### src/rtl/ase_emul_ooo_rsp_scheduler_pkg.sv
// Shared types, LFSR constants and small helpers for the ASE out-of-order response scheduler.
// Types are sized for the largest supported buffer (16 slots); users mask to their own depth.
package ase_emul_ooo_pkg;

  localparam int N_ENTRIES_MAX = 16;
  localparam int LFSR_W        = 20;
  // Galois right-shift mask for x^20 + x^17 + 1
  localparam logic [LFSR_W-1:0] LFSR_TAPS = 20'h90000;

  typedef logic [$clog2(N_ENTRIES_MAX)-1:0] t_slot_idx;
  typedef logic [$clog2(N_ENTRIES_MAX):0]   t_seq;
  typedef logic [7:0]                       t_age;
  typedef logic [LFSR_W-1:0]                t_lfsr;

  function automatic t_lfsr lfsr20_next(input t_lfsr s);
    return s[0] ? ((s >> 1) ^ LFSR_TAPS) : (s >> 1);
  endfunction

  // Sequence numbers wrap modulo 2*N so head/tail stay unambiguous with N in flight.
  function automatic t_seq seq_next(input t_seq s, input int n_entries);
    t_seq mask;
    mask = t_seq'(2 * n_entries - 1);
    return (s + t_seq'(1)) & mask;
  endfunction

endpackage

### src/rtl/ase_emul_ooo_rsp_scheduler_if.sv
// Valid/ready response stream; the scheduler is a slave on its input and a master on its output.
interface ase_emul_ooo_rsp_scheduler_if #(
  parameter int DATA_WIDTH = 64
);
  logic                  valid;
  logic                  ready;
  logic [DATA_WIDTH-1:0] data;

  modport master (output valid, output data, input ready);
  modport slave  (input valid, input data, output ready);
endinterface

### src/rtl/ase_emul_ooo_rsp_scheduler_lfsr20.sv
// Free-running 20-bit Galois LFSR that drives the pseudo-random release decisions.
module ase_emul_ooo_lfsr20
  import ase_emul_ooo_pkg::*;
#(
  parameter t_lfsr SEED = 20'h8676d
) (
  input  logic  clk,
  input  logic  reset_n,
  output t_lfsr state
);

  // NOTE: sequential state uses non-blocking assignments so every flop samples pre-edge values.
  always_ff @(posedge clk) begin
    if (!reset_n) state <= SEED;
    else          state <= lfsr20_next(state);
  end

endmodule

### src/rtl/ase_emul_ooo_rsp_scheduler.sv
// Response reorder buffer: holds up to N_ENTRIES responses and releases them either in arrival
// order or pseudo-randomly with an age-based starvation bound, through one output register.
module ase_emul_ooo_rsp_scheduler
  import ase_emul_ooo_pkg::*;
#(
  parameter int          DATA_WIDTH = 64,
  parameter int          N_ENTRIES  = 4,
  parameter int          MAX_AGE    = 15,
  parameter logic [19:0] LFSR_SEED  = 20'h8676d
) (
  input  logic                          clk,
  input  logic                          reset_n,
  input  logic                          ooo_en,
  ase_emul_ooo_rsp_scheduler_if.slave   rsp_in,
  ase_emul_ooo_rsp_scheduler_if.master  rsp_out,
  output logic [$clog2(N_ENTRIES)+1:0]  occupancy
);

  localparam int   IDX_W   = $clog2(N_ENTRIES);
  localparam int   OCC_W   = IDX_W + 2;
  localparam t_age AGE_MAX = t_age'(MAX_AGE);

  logic [N_ENTRIES-1:0]  slot_valid, slot_valid_nxt;
  t_seq                  slot_seq  [N_ENTRIES];
  t_age                  slot_age  [N_ENTRIES];
  logic [DATA_WIDTH-1:0] slot_data [N_ENTRIES];

  t_seq                  head_seq, tail_seq;
  logic                  mode_ooo;
  logic                  out_valid_q, out_valid_nxt;
  logic [DATA_WIDTH-1:0] out_data_q;
  logic [OCC_W-1:0]      occupancy_nxt;
  t_lfsr                 lfsr;
  logic                  unused_lfsr_hi;

  logic                  full, accept, out_free, sel_valid, release_slot;
  logic                  aged_hit, rot_hit;
  logic [IDX_W-1:0]      free_idx, sel_idx, aged_idx, rot_idx, rot_probe;

  ase_emul_ooo_lfsr20 #(.SEED(LFSR_SEED)) u_lfsr (
    .clk     (clk),
    .reset_n (reset_n),
    .state   (lfsr)
  );
  assign unused_lfsr_hi = ^lfsr[LFSR_W-1:IDX_W];

  assign full         = &slot_valid;
  assign rsp_in.ready = !full;
  assign accept       = rsp_in.valid && !full;
  assign out_free     = !out_valid_q || rsp_out.ready;
  assign release_slot = sel_valid && out_free;

  // NOTE: every always_comb output gets a default first so no path can infer a latch.
  always_comb begin
    free_idx = '0;
    for (int i = N_ENTRIES - 1; i >= 0; i--) begin
      if (!slot_valid[i]) free_idx = IDX_W'(i);
    end
  end

  // Downward scans leave the lowest index (or the first slot after the LFSR start) selected.
  always_comb begin
    aged_hit  = 1'b0;
    aged_idx  = '0;
    rot_hit   = 1'b0;
    rot_idx   = '0;
    rot_probe = '0;
    sel_valid = 1'b0;
    sel_idx   = '0;
    for (int i = N_ENTRIES - 1; i >= 0; i--) begin
      if (slot_valid[i] && slot_age[i] == AGE_MAX) begin
        aged_hit = 1'b1;
        aged_idx = IDX_W'(i);
      end
    end
    for (int k = N_ENTRIES - 1; k >= 0; k--) begin
      rot_probe = lfsr[IDX_W-1:0] + IDX_W'(k);
      if (slot_valid[rot_probe]) begin
        rot_hit = 1'b1;
        rot_idx = rot_probe;
      end
    end
    if (mode_ooo) begin
      if (aged_hit) begin
        sel_valid = 1'b1;
        sel_idx   = aged_idx;
      end else if (rot_hit && (lfsr[0] || full)) begin
        sel_valid = 1'b1;
        sel_idx   = rot_idx;
      end
    end else begin
      for (int i = 0; i < N_ENTRIES; i++) begin
        if (slot_valid[i] && slot_seq[i] == head_seq) begin
          sel_valid = 1'b1;
          sel_idx   = IDX_W'(i);
        end
      end
    end
  end

  // Free and fill never collide: the released slot is valid, the filled one is not.
  always_comb begin
    slot_valid_nxt = slot_valid;
    if (release_slot) slot_valid_nxt[sel_idx]  = 1'b0;
    if (accept)       slot_valid_nxt[free_idx] = 1'b1;
    out_valid_nxt = out_free ? sel_valid : out_valid_q;
    occupancy_nxt = OCC_W'(out_valid_nxt);
    for (int i = 0; i < N_ENTRIES; i++) begin
      occupancy_nxt = occupancy_nxt + OCC_W'(slot_valid_nxt[i]);
    end
  end

  always_ff @(posedge clk) begin
    if (!reset_n) begin
      slot_valid  <= '0;
      out_valid_q <= 1'b0;
      occupancy   <= '0;
      head_seq    <= '0;
      tail_seq    <= '0;
      mode_ooo    <= 1'b0;
    end else begin
      slot_valid  <= slot_valid_nxt;
      out_valid_q <= out_valid_nxt;
      occupancy   <= occupancy_nxt;
      if (release_slot) head_seq <= seq_next(head_seq, N_ENTRIES);
      if (accept)       tail_seq <= seq_next(tail_seq, N_ENTRIES);
      // Mode only changes while nothing is in flight, so a drain finishes in its original order.
      if (slot_valid == '0 && !out_valid_q) mode_ooo <= ooo_en;
    end
  end

  // NOTE: payload, tag and age storage is not reset; it is only read behind a set slot_valid bit.
  always_ff @(posedge clk) begin
    for (int i = 0; i < N_ENTRIES; i++) begin
      if (accept && free_idx == IDX_W'(i)) begin
        slot_data[i] <= rsp_in.data;
        slot_seq[i]  <= tail_seq;
        slot_age[i]  <= '0;
      end else if (slot_valid[i] && slot_age[i] != AGE_MAX) begin
        slot_age[i]  <= slot_age[i] + t_age'(1);
      end
    end
    if (release_slot) out_data_q <= slot_data[sel_idx];
  end

  assign rsp_out.valid = out_valid_q;
  assign rsp_out.data  = out_data_q;

endmodule

### src/flat_wrapper.sv
// flat-port wrapper written by rule: the top's interface ports become plain ports
module ase_emul_ooo_rsp_scheduler_flat import ase_emul_ooo_pkg::*;
#(
  parameter int          DATA_WIDTH = 64,
  parameter int          N_ENTRIES  = 4,
  parameter int          MAX_AGE    = 15,
  parameter logic [19:0] LFSR_SEED  = 20'h8676d
)
  (clk, reset_n, ooo_en, occupancy, rsp_in_valid, rsp_in_data, rsp_in_ready, rsp_out_valid, rsp_out_data, rsp_out_ready);
  ase_emul_ooo_rsp_scheduler_if #(.DATA_WIDTH(DATA_WIDTH)) rsp_in_i ();
  ase_emul_ooo_rsp_scheduler_if #(.DATA_WIDTH(DATA_WIDTH)) rsp_out_i ();
  input  logic clk;
  input  logic reset_n;
  input  logic ooo_en;
  output logic [$clog2(N_ENTRIES)+1:0] occupancy;
  input wire logic [$bits(rsp_in_i.valid)-1:0] rsp_in_valid;
  input wire logic [$bits(rsp_in_i.data)-1:0] rsp_in_data;
  output wire logic [$bits(rsp_in_i.ready)-1:0] rsp_in_ready;
  output wire logic [$bits(rsp_out_i.valid)-1:0] rsp_out_valid;
  output wire logic [$bits(rsp_out_i.data)-1:0] rsp_out_data;
  input wire logic [$bits(rsp_out_i.ready)-1:0] rsp_out_ready;
  assign rsp_in_i.valid = rsp_in_valid;
  assign rsp_in_i.data = rsp_in_data;
  assign rsp_in_ready = rsp_in_i.ready;
  assign rsp_out_valid = rsp_out_i.valid;
  assign rsp_out_data = rsp_out_i.data;
  assign rsp_out_i.ready = rsp_out_ready;
  ase_emul_ooo_rsp_scheduler #(.DATA_WIDTH(DATA_WIDTH), .N_ENTRIES(N_ENTRIES), .MAX_AGE(MAX_AGE), .LFSR_SEED(LFSR_SEED)) u_core (.clk(clk), .reset_n(reset_n), .ooo_en(ooo_en), .rsp_in(rsp_in_i), .rsp_out(rsp_out_i), .occupancy(occupancy));
endmodule
### config.mk
export PLATFORM = asap7
export DESIGN_NAME = ase_emul_ooo_rsp_scheduler_flat
export DESIGN_NICKNAME = d
export VERILOG_FILES = /design/src/rtl/ase_emul_ooo_rsp_scheduler_pkg.sv /design/src/rtl/ase_emul_ooo_rsp_scheduler_if.sv /design/src/rtl/ase_emul_ooo_rsp_scheduler_lfsr20.sv /design/src/rtl/ase_emul_ooo_rsp_scheduler.sv /design/src/flat_wrapper.sv
export SDC_FILE = /design/constraint.sdc
export NUM_CORES = 1
export LEC_CHECK = 0
export ABC_AREA = 0
export BUFFER_PORTS_ARGS = -buffer_cell BUFx4_ASAP7_75t_R
export CAP_MARGIN = 10
export CELL_PAD_IN_SITES_DETAIL_PLACEMENT = 0
export CELL_PAD_IN_SITES_GLOBAL_PLACEMENT = 1
export CORE_MARGIN = 2
export CORE_UTILIZATION = 40
export CORNER = WC
export CTS_CLUSTER_SIZE = 20
export DETAILED_ROUTE_END_ITERATION = 7
export GPL_TIMING_DRIVEN = 0
export PLACE_DENSITY = 0.75
export SLEW_MARGIN = 20
export SYNTH_ARGS = -nofsm -noshare
export SYNTH_HDL_FRONTEND = slang
export SYNTH_SLANG_ARGS = --single-unit
### constraint.sdc
# times in ps, capacitances in fF
create_clock -name clk -period 1520 [get_ports clk]
set_input_delay 152 -clock clk [delete_from_list [all_inputs] [get_ports clk]]
set_output_delay 152 -clock clk [all_outputs]
set_load 1 [all_outputs]
==> results of run 1 <==
-- cell type report --
class,count,share of cell area [%]
Tap cell,184,1.92
Clock buffer,31,3.04
Sequential cell,399,41.6
Buffer,145,4.23
Multi-Input combinational cell,1119,39.3
Timing Repair Buffer,135,4.93
Tie cell,1,0.0156
Inverter,309,4.83
Clock inverter,1,0.115
-- layout by cell type, fill, tap and decap left out, drive strengths merged, types with 3 or more instances in the layout --
cell type / n
AND4: 5
OA211: 67
AOI21: 17
INV: 309
OR3: 19
BUF: 311
AND5: 3
AND2: 166
XOR2: 18
OR2: 6
DFFHQN: 399
OR4: 17
XNOR2: 4
AO32: 10
OR5: 5
OAI21: 11
NAND2: 159
AND3: 93
NOR2: 77
AO21: 282
OA21: 74
AO221: 67
-- power groups by stage --
stage          sequential (uW)  clock, uW  combinational [uW]
2_1_floorplan              434          0                 233
3_3_place_gp               439          0                 298
3_5_place_dp               439          0                 301
4_1_cts                    431        177                 302
5_1_grt                    435        184                 317
6_report                   431        175                 300
-- critical path, stage by stage, from the launching register on --
cell      delay [ps]
DFFHQNx1         108
BUFx2             69
INVx1             71
AND4x1            68
AO221x1           57
OAI22x1           51
BUFx6f            58
AND3x4            58
AO21x1            40
NAND2x1           28
FAx1             132
INVx1             49
AND3x1            46
AO221x1           51
AND2x2            37
OA211x2           39
BUFx2             27
-- metrics by stage --
step / util (%) / cells
2_1_floorplan: - / 1973
3_3_place_gp: 43.6 / 2292
3_5_place_dp: 43.6 / 2292
4_1_cts: 45.0 / 2324
5_1_grt: 45.0 / 2324
6_report: 45.0 / 2324
-- worst min-delay path by stage --
stage / start / to / cells past startpoint
final: rsp_in_data[1] / u_core.slot_data[3][1] / 2
after global routing: rsp_in_data[63] / u_core.slot_data[2][63] / 2
after CTS: rsp_in_data[42] / u_core.slot_data[2][42] / 2
after detailed placement: u_core.u_lfsr.state[9] / u_core.u_lfsr.state[8] / 1
after global placement: u_core.u_lfsr.state[9] / u_core.u_lfsr.state[8] / 1
after floorplan: u_core.u_lfsr.state[11] / u_core.u_lfsr.state[10] / 1
-- flip-flops by register name, indices dropped and copies added (netlist names), 3 cells and up --
name	flops
u_core.slot_seq	12
u_core.rsp_out.data	64
u_core.slot_age	32
u_core.slot_data	256
u_core.occupancy	3
u_core.head_seq	3
u_core.u_lfsr.state	20
u_core.slot_valid	4
u_core.tail_seq	3
-- metal layers --
layer,global-route usage (%),up-vias
M3,16.2,835
M7,0,-
M4,1.85,142
M2,19.2,9410
M1,-,6750
M6,0,0
M5,1.84,0
-- cell families (layout without fill, tap and decap cells) --
logic type / Yosys count / in the layout / synth area share, %
flip-flops: 399 / 399 / 46.2
adder cells (fa/ha/maj): 1 / 1 / 0.0811
buffers and inverters: 454 / 621 / 10.1
XOR/XNOR: 22 / 22 / 1.40
AND/OR/NAND/NOR: 554 / 554 / 19.7
other: 1 / 1 / 0.0174
AO/OA/AOI/OAI: 542 / 542 / 22.6
==> results by group, run 1 <==
Outcome
  • Outcome: complete, no violations

Power
  • Max IR drop VDD: 0.955 mV
  • Gate power share: 33.1%
  • P_sw: 248 uW
  • Internal power: 654 uW
  • Cell Pwr Density: 3240 nW/um2
  • Leak Pwr: 3.46 uW
  • Switching part of the total: 27.4%
  • Flop pwr share: 47.5%
  • Pwr Total: 906 uW
  • Clk pwr share: 19.3%

Synthesis
  • Synth area leaders: DFFHQNx1 (46%), AO21x1 (9.8%), AND2x2 (5.8%)
  • Asr flop ratio synth: 0%
  • Most numerous cell in the Yosys netlist: DFFHQNx1
  • Post-synthesis cell count: 1,973
  • Dominant cell type by area after synthesis: DFFHQNx1
  • Top FF cell, synth: DFFHQNx1
  • Seq/Total Area, Yosys: 46.2%
  • Post-Syn Area: 252 um2
  • Post-synth top area share: 46.2%
  • Synth Warn #: 1
  • Syn avg cell area: 0.128 um2
  • Post-synthesis cell type count: 40
  • Syn Nets: 2,043
  • Yosys reg bits: 399
  • Synth cell count leaders: DFFHQNx1 (399), INVx1 (309), AO21x1 (282)

Floorplan
  • Die span in y: 29.1 um
  • Die footprint: 846 um2
  • Total core area: 621 um2
  • Row Count: 92
  • Top-Level Pins: 139
  • Starting density of the core: 40.5%
  • Width of the die: 29.1 um

Detailed routing
  • DR vias: 17,100
  • DRC: 0
  • DR WL/cell: 2.55 um
  • Post-route ant nets: 0
  • M3 WL: 2.79 mm
  • M2 Routed Length: 2.47 mm
  • Vias per std cell: 7.37
  • 1st-pass router iterations: 4
  • WL M4: 458 um
  • Uppermost routed layer: M5
  • Initial DRC Count: 369
  • WL final: 5.93 mm

Timing
  • Hold Vio Cnt, Final: 0
  • Final period utilization: 66.5%
  • Max_slew headroom: 51.4%
  • Worst slew pin tran: 155 ps
  • Hold WS: 62.2 ps
  • Endpoints failing setup: 0
  • Fin Setup TNS: 0 ps
  • Max Freq: 0.989 GHz
  • Final Max Tran Viols: 0
  • Setup ws final: 509 ps
  • RSZ-0062 raised after global routing: false
  • Crit path time final: 1011 ps
  • Worst Clk Skew: 14.5 ps

Critical path
  • Reg-to-reg endpoint: u_core.occupancy[1]
  • CP Capture Type: flip-flop
  • Worst path required time: 1641 ps
  • Critical Path Source Type: flip-flop
  • Worst R2R Start: u_core.slot_valid[2]
  • Flop2flop setup slack: 509 ps
  • CP startpoint: u_core.slot_valid[2]
  • CP Class: reg -> reg
  • FF-to-FF path depth: 16
  • Worst setup endpoint: u_core.occupancy[1]
  • Largest fanout on the critical path: 10
  • Crit path DAT: 1132 ps

Placement
  • Dpl ws: 519 ps
  • Post-DP HPWL: 4.30 mm
  • Port bufs: 135
  • Cell Area, Placed: 271 um2
  • Final GP Congestion: 0.568

GRT
  • Total grt overflow: 0
  • Largest net degree at the start of global routing: 21
  • Aggregate global-route resource usage: 8.05%
  • First-pass GRT wire length: 8.79 mm
  • Vias in the first global route: 15,700

Final layout
  • Fillers: 3,092
  • Area delta synth->final: 11.1%
  • Antenna fix cells: 0
  • Layout cell share with drive strength beyond 1: 30.7%
  • Footprint of the multi-input gates: 110 um2
  • Seq. cell area: 116 um2
  • Final-stage net count: 2,204
  • Post-layout instance area: 280 um2

Clock network
  • Clock transition at path regs: 24 ps
  • H-tree levels: 1
  • Number of hold buffers added after cts: 0
  • Max Root-Sink Buffers: 3
  • Worst-Skew Late Latency: 137 ps
  • CTS tree: done
  • Post_cts resized: 0
  • Post-CTS Setup Inserts: 0
  • Root Driver: BUFx8
  • # clock sinks: 399
  • CTS Buf Count: 24

Flow run
  • Max-Cap Viols: 0

Hold path
  • HP Class: in -> reg
(Power assumes the default switching activity.)
==> inputs of run 2 (changes only) <==
- clock period: 1520 -> 1000 ps (I/O delays scaled with it)
==> run 2 against run 1 <==
  * Utilization is essentially flat
  * Critical endpoint unchanged
  * Register-to-register slack lost 480 ps
  * Flip-flop and latch count is the same
  * Clock power grew 52%
==> results by group, run 2 (synthesis gave the netlist of run 1 again) <==
Clock network
  • Number of hold buffers added after cts: 0
  • # clock sinks: 399
  • Clock transition at path regs: 26 ps
  • CTS Buf Count: 24
  • Worst-Skew Late Latency: 138 ps
  • Post_cts resized: 0
  • H-tree levels: 1
  • CTS tree: done
  • Root Driver: BUFx8
  • Max Root-Sink Buffers: 3

Placement
  • Port bufs: 135
  • Dpl ws: -0.721 ps
  • Final GP Congestion: 0.568
  • Post-DP HPWL: 4.30 mm
  • Cell Area, Placed: 271 um2
  • Placed Instances: 2,292

Critical path
  • CP Capture Type: flip-flop
  • Crit path DAT: 1088 ps
  • Critical Path Source Type: flip-flop
  • CP peak stage delay: 102 ps
  • Flop2flop setup slack: 27 ps
  • Slowest CP cell: OR5x1
  • Crit-path cells: OR4x1 > OR5x1 > OA211x2 > OAI22x1 > BUFx6f > AND3x4 > AO21x1 > NAND2x1 > FAx1 > BUFx3 > INVx1 > AND3x1 > AO221x1 > AND2x2 > OA211x2 > BUFx2
  • Critical path's most frequent cell: OA211x2
  • Worst path required time: 1115 ps
  • Critical path's top delay family: simple AND/OR/NAND/NOR gates
  • Largest fanout on the critical path: 10
  • Reg-to-reg endpoint: u_core.occupancy[1]
  • FF-to-FF path depth: 16
  • CP Class: reg -> reg
  • Worst R2R Start: u_core.slot_age[0][9]
  • Number of buffers and inverters on the critical path: 4

Timing
  • Max_slew headroom: 51.4%
  • Crit path time final: 973 ps
  • Setup ws final: 27.1 ps
  • Final Max Tran Viols: 0
  • Max Freq: 1.03 GHz
  • RSZ-0062 raised after global routing: false
  • Worst Clk Skew: 15.0 ps
  • Hold Vio Cnt, Final: 0
  • Final period utilization: 97.3%
  • Worst slew pin tran: 155 ps
  • Endpoints failing setup: 0

Power
  • Cell Pwr Density: 4920 nW/um2
  • Pwr Total: 1380 uW
  • Leak Pwr: 3.46 uW
  • Max IR drop VDD: 1.45 mV

Detailed routing
  • DR vias: 17,100
  • DRC: 0
  • Post-route ant nets: 0
  • 1st-pass router iterations: 4
  • WL final: 5.93 mm
  • Vias per std cell: 7.37
  • M3 WL: 2.79 mm
  • DR WL/cell: 2.55 um
  • M2 Routed Length: 2.48 mm
  • Initial DRC Count: 401
  • WL M4: 445 um

Floorplan
  • Starting density of the core: 40.5%
  • Width of the die: 29.1 um
  • Die span in y: 29.1 um
  • Die footprint: 846 um2
  • Row Count: 92
  • Total core area: 621 um2
  • Top-Level Pins: 139

Final layout
  • Final non-filler cell total: 2,325
  • Max FFs per register: 256
  • Antenna fix cells: 0
  • Most common cell after layout, fill and taps aside: DFFHQNx1
  • Layout cell share with drive strength beyond 1: 30.7%
  • Post-layout instance area: 280 um2
  • Area delta synth->final: 11.1%
  • Most frequent cells in the layout: DFFHQNx1 (399), INVx1 (309), AO21x1 (282)
  • Biggest register: u_core.slot_data
  • Final-stage net count: 2,205

GRT
  • Vias in the first global route: 15,700
  • Total grt overflow: 0
  • First-pass GRT wire length: 8.79 mm
  • Largest net degree at the start of global routing: 21
  • Aggregate global-route resource usage: 8.05%

Hold path
  • Hold path cells: 2
  • Hold endpoint: u_core.slot_data[3][1]
  • HP Class: in -> reg
  • Hold Crit Start: rsp_in_data[1]

Outcome
  • Outcome: complete, no violations

Flow run
  • Max-Cap Viols: 0
## run 2: changes by cell type in the layout (fill, tap and decap cells not counted)
cell / previous run / this run
BUFx3: 1 / 2
## run 2: layer usage
layer	vias to the layer above	global-route usage [%]	share of wire (%)
M1	6752	-	-
M2	9415	19.2	42
M3	831	16.2	47
M4	140	1.85	7.5
M5	0	1.84	3.6
M6	0	0	0
M7	-	0	0
## run 2: area by class of cell
cell class | count | area (um2)
sequential | 399 | 116
clock buffer | 31 | 8.51
tap | 184 | 5.37
multi-input combinational | 1119 | 110
tie | 1 | 0.0437
clock inverter | 1 | 0.321
timing repair buffer | 136 | 13.9
buffer | 145 | 11.8
fill | 3092 | 341
inverter | 309 | 13.5
## run 2: repair_timing
item,CTS,global route
cloned,0,0
endpoints found under the setup margin,1,3
endpoints found under the hold margin,0,0
setup buffers,0,1
pin swaps,1,1
## run 2: where the power goes
part	switching, uW	internal (uW)	total, uW	leakage [uW]
clock	125	141	266	0.185
sequential	63.3	589	654	1.18
combinational	189	266	457	2.09
## run 2: how the worst max path moves through the flow
stage | from | to | slack, ps | cells past startpoint
after CTS | u_core.slot_valid[2] | u_core.occupancy[1] | 0.4 | 16
after global routing | u_core.slot_age[0][9] | u_core.occupancy[1] | 5 | 16
after detailed placement | u_core.slot_valid[2] | u_core.occupancy[1] | -0.7 | 16
after global placement | u_core.slot_valid[2] | u_core.occupancy[1] | -7 | 16
final | u_core.slot_age[0][9] | u_core.occupancy[1] | 27 | 16
after floorplan | u_core.slot_age[0][11] | u_core.occupancy[1] | 108 | 15
## run 2: per-stage QoR
| step | hold WS [ps] | util [%] | TNS, ps |
|---|---|---|---|
| detailed placement | 68.5 | 43.6 | -0.721 |
| global route | 2.39 | 45.1 | 0 |
| floorplan | 67.4 | - | 0 |
| global placement | 68.0 | 43.6 | -6.66 |
| CTS | 5.62 | 45.0 | 0 |
| finish | 8.94 | 45.1 | 0 |
==> inputs of run 3 (changes only) <==
- ABC_AREA: 0 -> 1
- PLACE_DENSITY: 0.75 -> 0.74
==> run 3 against run 2 <==
  * Sequential power down 5.8%
  * Total power down 12%
  * Utilization up 0.31 points
  * Design area down 1.3%
  * Sequential share of layout area up 0.54 points
  * Fmax up 12%
==> results by group, run 3 <==
Detailed routing
  • WL final: 5.79 mm
  • WL M4: 453 um
  • DRC: 0
  • DR WL/cell: 2.66 um
  • 1st-pass router iterations: 4
  • Initial DRC Count: 306
  • Vias per std cell: 7.49
  • Post-route ant nets: 0
  • M2 Routed Length: 2.42 mm
  • M3 WL: 2.76 mm
  • DR vias: 16,300

Critical path
  • Reg-to-reg endpoint: u_core.occupancy[2]
  • Crit-path cells: NOR2x2 > NAND3x2 > NOR2x2 > NAND2x2 > INVx1 > AO21x1 > NAND2x1 > AOI21x1 > NOR2x2 > NAND2x2 > OAI21x1 > NAND2x1 > FAx1 > BUFx3 > INVx1 > OAI21x1 > AND2x2 > INVx1 > AOI21x1 > NOR2x1
  • Critical Path Source Type: flip-flop
  • FF-to-FF path depth: 20
  • Worst R2R Start: u_core.slot_age[1][8]
  • CP Capture Type: flip-flop
  • CP peak stage delay: 109 ps
  • Flop2flop setup slack: 133 ps
  • Slowest CP cell: DFFHQNx1
  • Worst path required time: 1114 ps
  • CP Class: reg -> reg
  • Largest fanout on the critical path: 8
  • Crit path DAT: 981 ps

Clock network
  • Clock transition at path regs: 23 ps
  • Root Driver: BUFx8
  • # clock sinks: 399
  • CTS Buf Count: 24
  • H-tree levels: 1
  • CTS tree: done
  • Post_cts resized: 0
  • Max Root-Sink Buffers: 3
  • Worst-Skew Late Latency: 141 ps

GRT
  • Total grt overflow: 0
  • Largest net degree at the start of global routing: 21
  • Aggregate global-route resource usage: 8.11%
  • First-pass GRT wire length: 8.62 mm
  • Vias in the first global route: 14,800
  • M4 Use GR: 1.89%
  • M2 Use GR: 19.5%
  • Gr busiest metal: M2
  • GR Util M3: 16.5%

Placement
  • Port bufs: 137
  • Post-DP HPWL: 4.16 mm
  • Cell Area, Placed: 267 um2
  • Final GP Congestion: 0.571
  • Placed Instances: 2,124

Timing
  • Final Max Tran Viols: 0
  • Final period utilization: 86.7%
  • Hold Vio Cnt, Final: 0
  • RSZ-0062 raised after global routing: false
  • Worst Clk Skew: 16.9 ps
  • Max_slew headroom: 50.2%
  • Worst slew pin tran: 159 ps
  • Crit path time final: 867 ps
  • Endpoints failing setup: 0
  • Max Freq: 1.15 GHz
  • Fin Setup TNS: 0 ps

Synthesis
  • Synth area leaders: DFFHQNx1 (47%), AO21x1 (10%), NOR2x1 (9.9%)
  • Seq/Total Area, Yosys: 47.1%
  • Most numerous cell in the Yosys netlist: DFFHQNx1
  • Post-synthesis cell count: 1,805
  • Post-synthesis cell type count: 37
  • Top FF cell, synth: DFFHQNx1
  • Synth cell count leaders: DFFHQNx1 (399), AO21x1 (295), NOR2x1 (281)
  • Post-synth top area share: 47.1%
  • Syn avg cell area: 0.137 um2
  • Asr flop ratio synth: 0%
  • Syn Nets: 1,875
  • Post-Syn Area: 247 um2
  • Dominant cell type by area after synthesis: DFFHQNx1
  • Yosys reg bits: 399
  • Synth Warn #: 1

Floorplan
  • Width of the die: 28.9 um
  • Die footprint: 833 um2
  • Starting density of the core: 40.6%
  • Top-Level Pins: 139
  • Row Count: 91
  • Total core area: 609 um2
  • Die span in y: 28.9 um

Hold path
  • HP Class: in -> reg
  • Hold path cells: 2
  • Hold Crit Start: rsp_in_data[22]
  • Hold endpoint: u_core.slot_data[1][22]

Final layout
  • Fillers: 3,025
  • Post-layout instance area: 276 um2
  • Layout cell share with drive strength beyond 1: 28.8%
  • Most common cell after layout, fill and taps aside: DFFHQNx1
  • Biggest register: u_core.slot_data
  • Final-stage net count: 2,052
  • Antenna fix cells: 0
  • Final non-filler cell total: 2,175
  • Area delta synth->final: 11.7%
  • Most frequent cells in the layout: DFFHQNx1 (399), AO21x1 (295), NOR2x1 (281)
  • Max FFs per register: 256

Power
  • Pwr Total: 1210 uW
  • Cell Pwr Density: 4380 nW/um2
  • Leak Pwr: 3.38 uW
  • Max IR drop VDD: 1.34 mV

Outcome
  • Outcome: complete, no violations

Flow run
  • Max-Cap Viols: 0
run 3: cell types whose count changed in the layout (fill, tap and decap cells not counted), sizes merged, moves of 46 or more:
| cell | change |
|---|---|
| NOR2 | +211 |
| AND2 | -141 |
| INV | -124 |
| NAND2 | -90 |
| AO221 | -67 |
| OA211 | -66 |
| AOI22 | +63 |
| OA22 | +50 |
| OA21 | +46 |
run 3: logic make-up after synthesis:
family          synth area share, %
xor+xnor                      0.973
other cells                  0.0177
flops                          47.1
compound gates                 26.7
buf+inv                        7.99
simple gates                   17.2
fa+ha+maj                    0.0825
run 3: worst max-delay path by stage:
stage	slack, ps	from	endpoint	cells after the start
after global routing	96	u_core.slot_age[1][8]	u_core.occupancy[2]	20
after floorplan	147	u_core.slot_age[1][8]	u_core.occupancy[2]	19
final	133	u_core.slot_age[1][8]	u_core.occupancy[2]	20
after detailed placement	42	u_core.slot_age[1][8]	u_core.occupancy[2]	19
after global placement	44	u_core.slot_age[1][8]	u_core.occupancy[2]	19
after CTS	39	u_core.slot_age[1][8]	u_core.occupancy[2]	19
run 3: timing repair:
action,4_1_cts,5_1_grt
setup buffers,0,2
endpoints found under the setup margin,0,1
endpoints found under the hold margin,0,17
hold buffers,0,12
run 3: area by class of cell:
cell class,count,area (um2),share of cell area [%]
clock inverter,3,0.525,0.190
clock buffer,34,8.12,2.94
tap,182,5.31,1.92
timing repair buffer,151,15.0,5.44
multi-input combinational,1086,111,40.2
sequential,399,116,42.1
inverter,183,8.22,2.98
tie,1,0.0437,0.0158
buffer,136,11.5,4.17
run 3: critical path, delay by kind of cell, from the launching register on:
family                     cells  cell delay (ps)
DFF                            1              109
buffers and inverters          4              116
AOI/OAI and AO/OA              5              161
adders and majority gates      1               91
and+or+nand+nor               10              362
run 3: report_power, final:
group	switching, uW	total, uW	internal, uW
Clock	127	260	133
Combinational	142	334	190
Sequential	69.3	616	545
Total	338	1210	868
run 3: metal layers:
metal / vias up / share of wire (%)
M1: 6328 / -
M2: 9088 / 42
M3: 758 / 48
M4: 123 / 7.8
M5: 0 / 2.7
M6: 0 / 0
M7: - / 0
run 3: per-stage QoR:
step	hold WS [ps]	setup WS [ps]	util (%)
2_1_floorplan	67.4	147	-
3_3_place_gp	68.6	44.0	43.8
3_5_place_dp	67.8	42.0	43.8
4_1_cts	1.87	38.5	45.2
5_1_grt	0.494	95.6	45.4
6_report	7.46	133	45.4
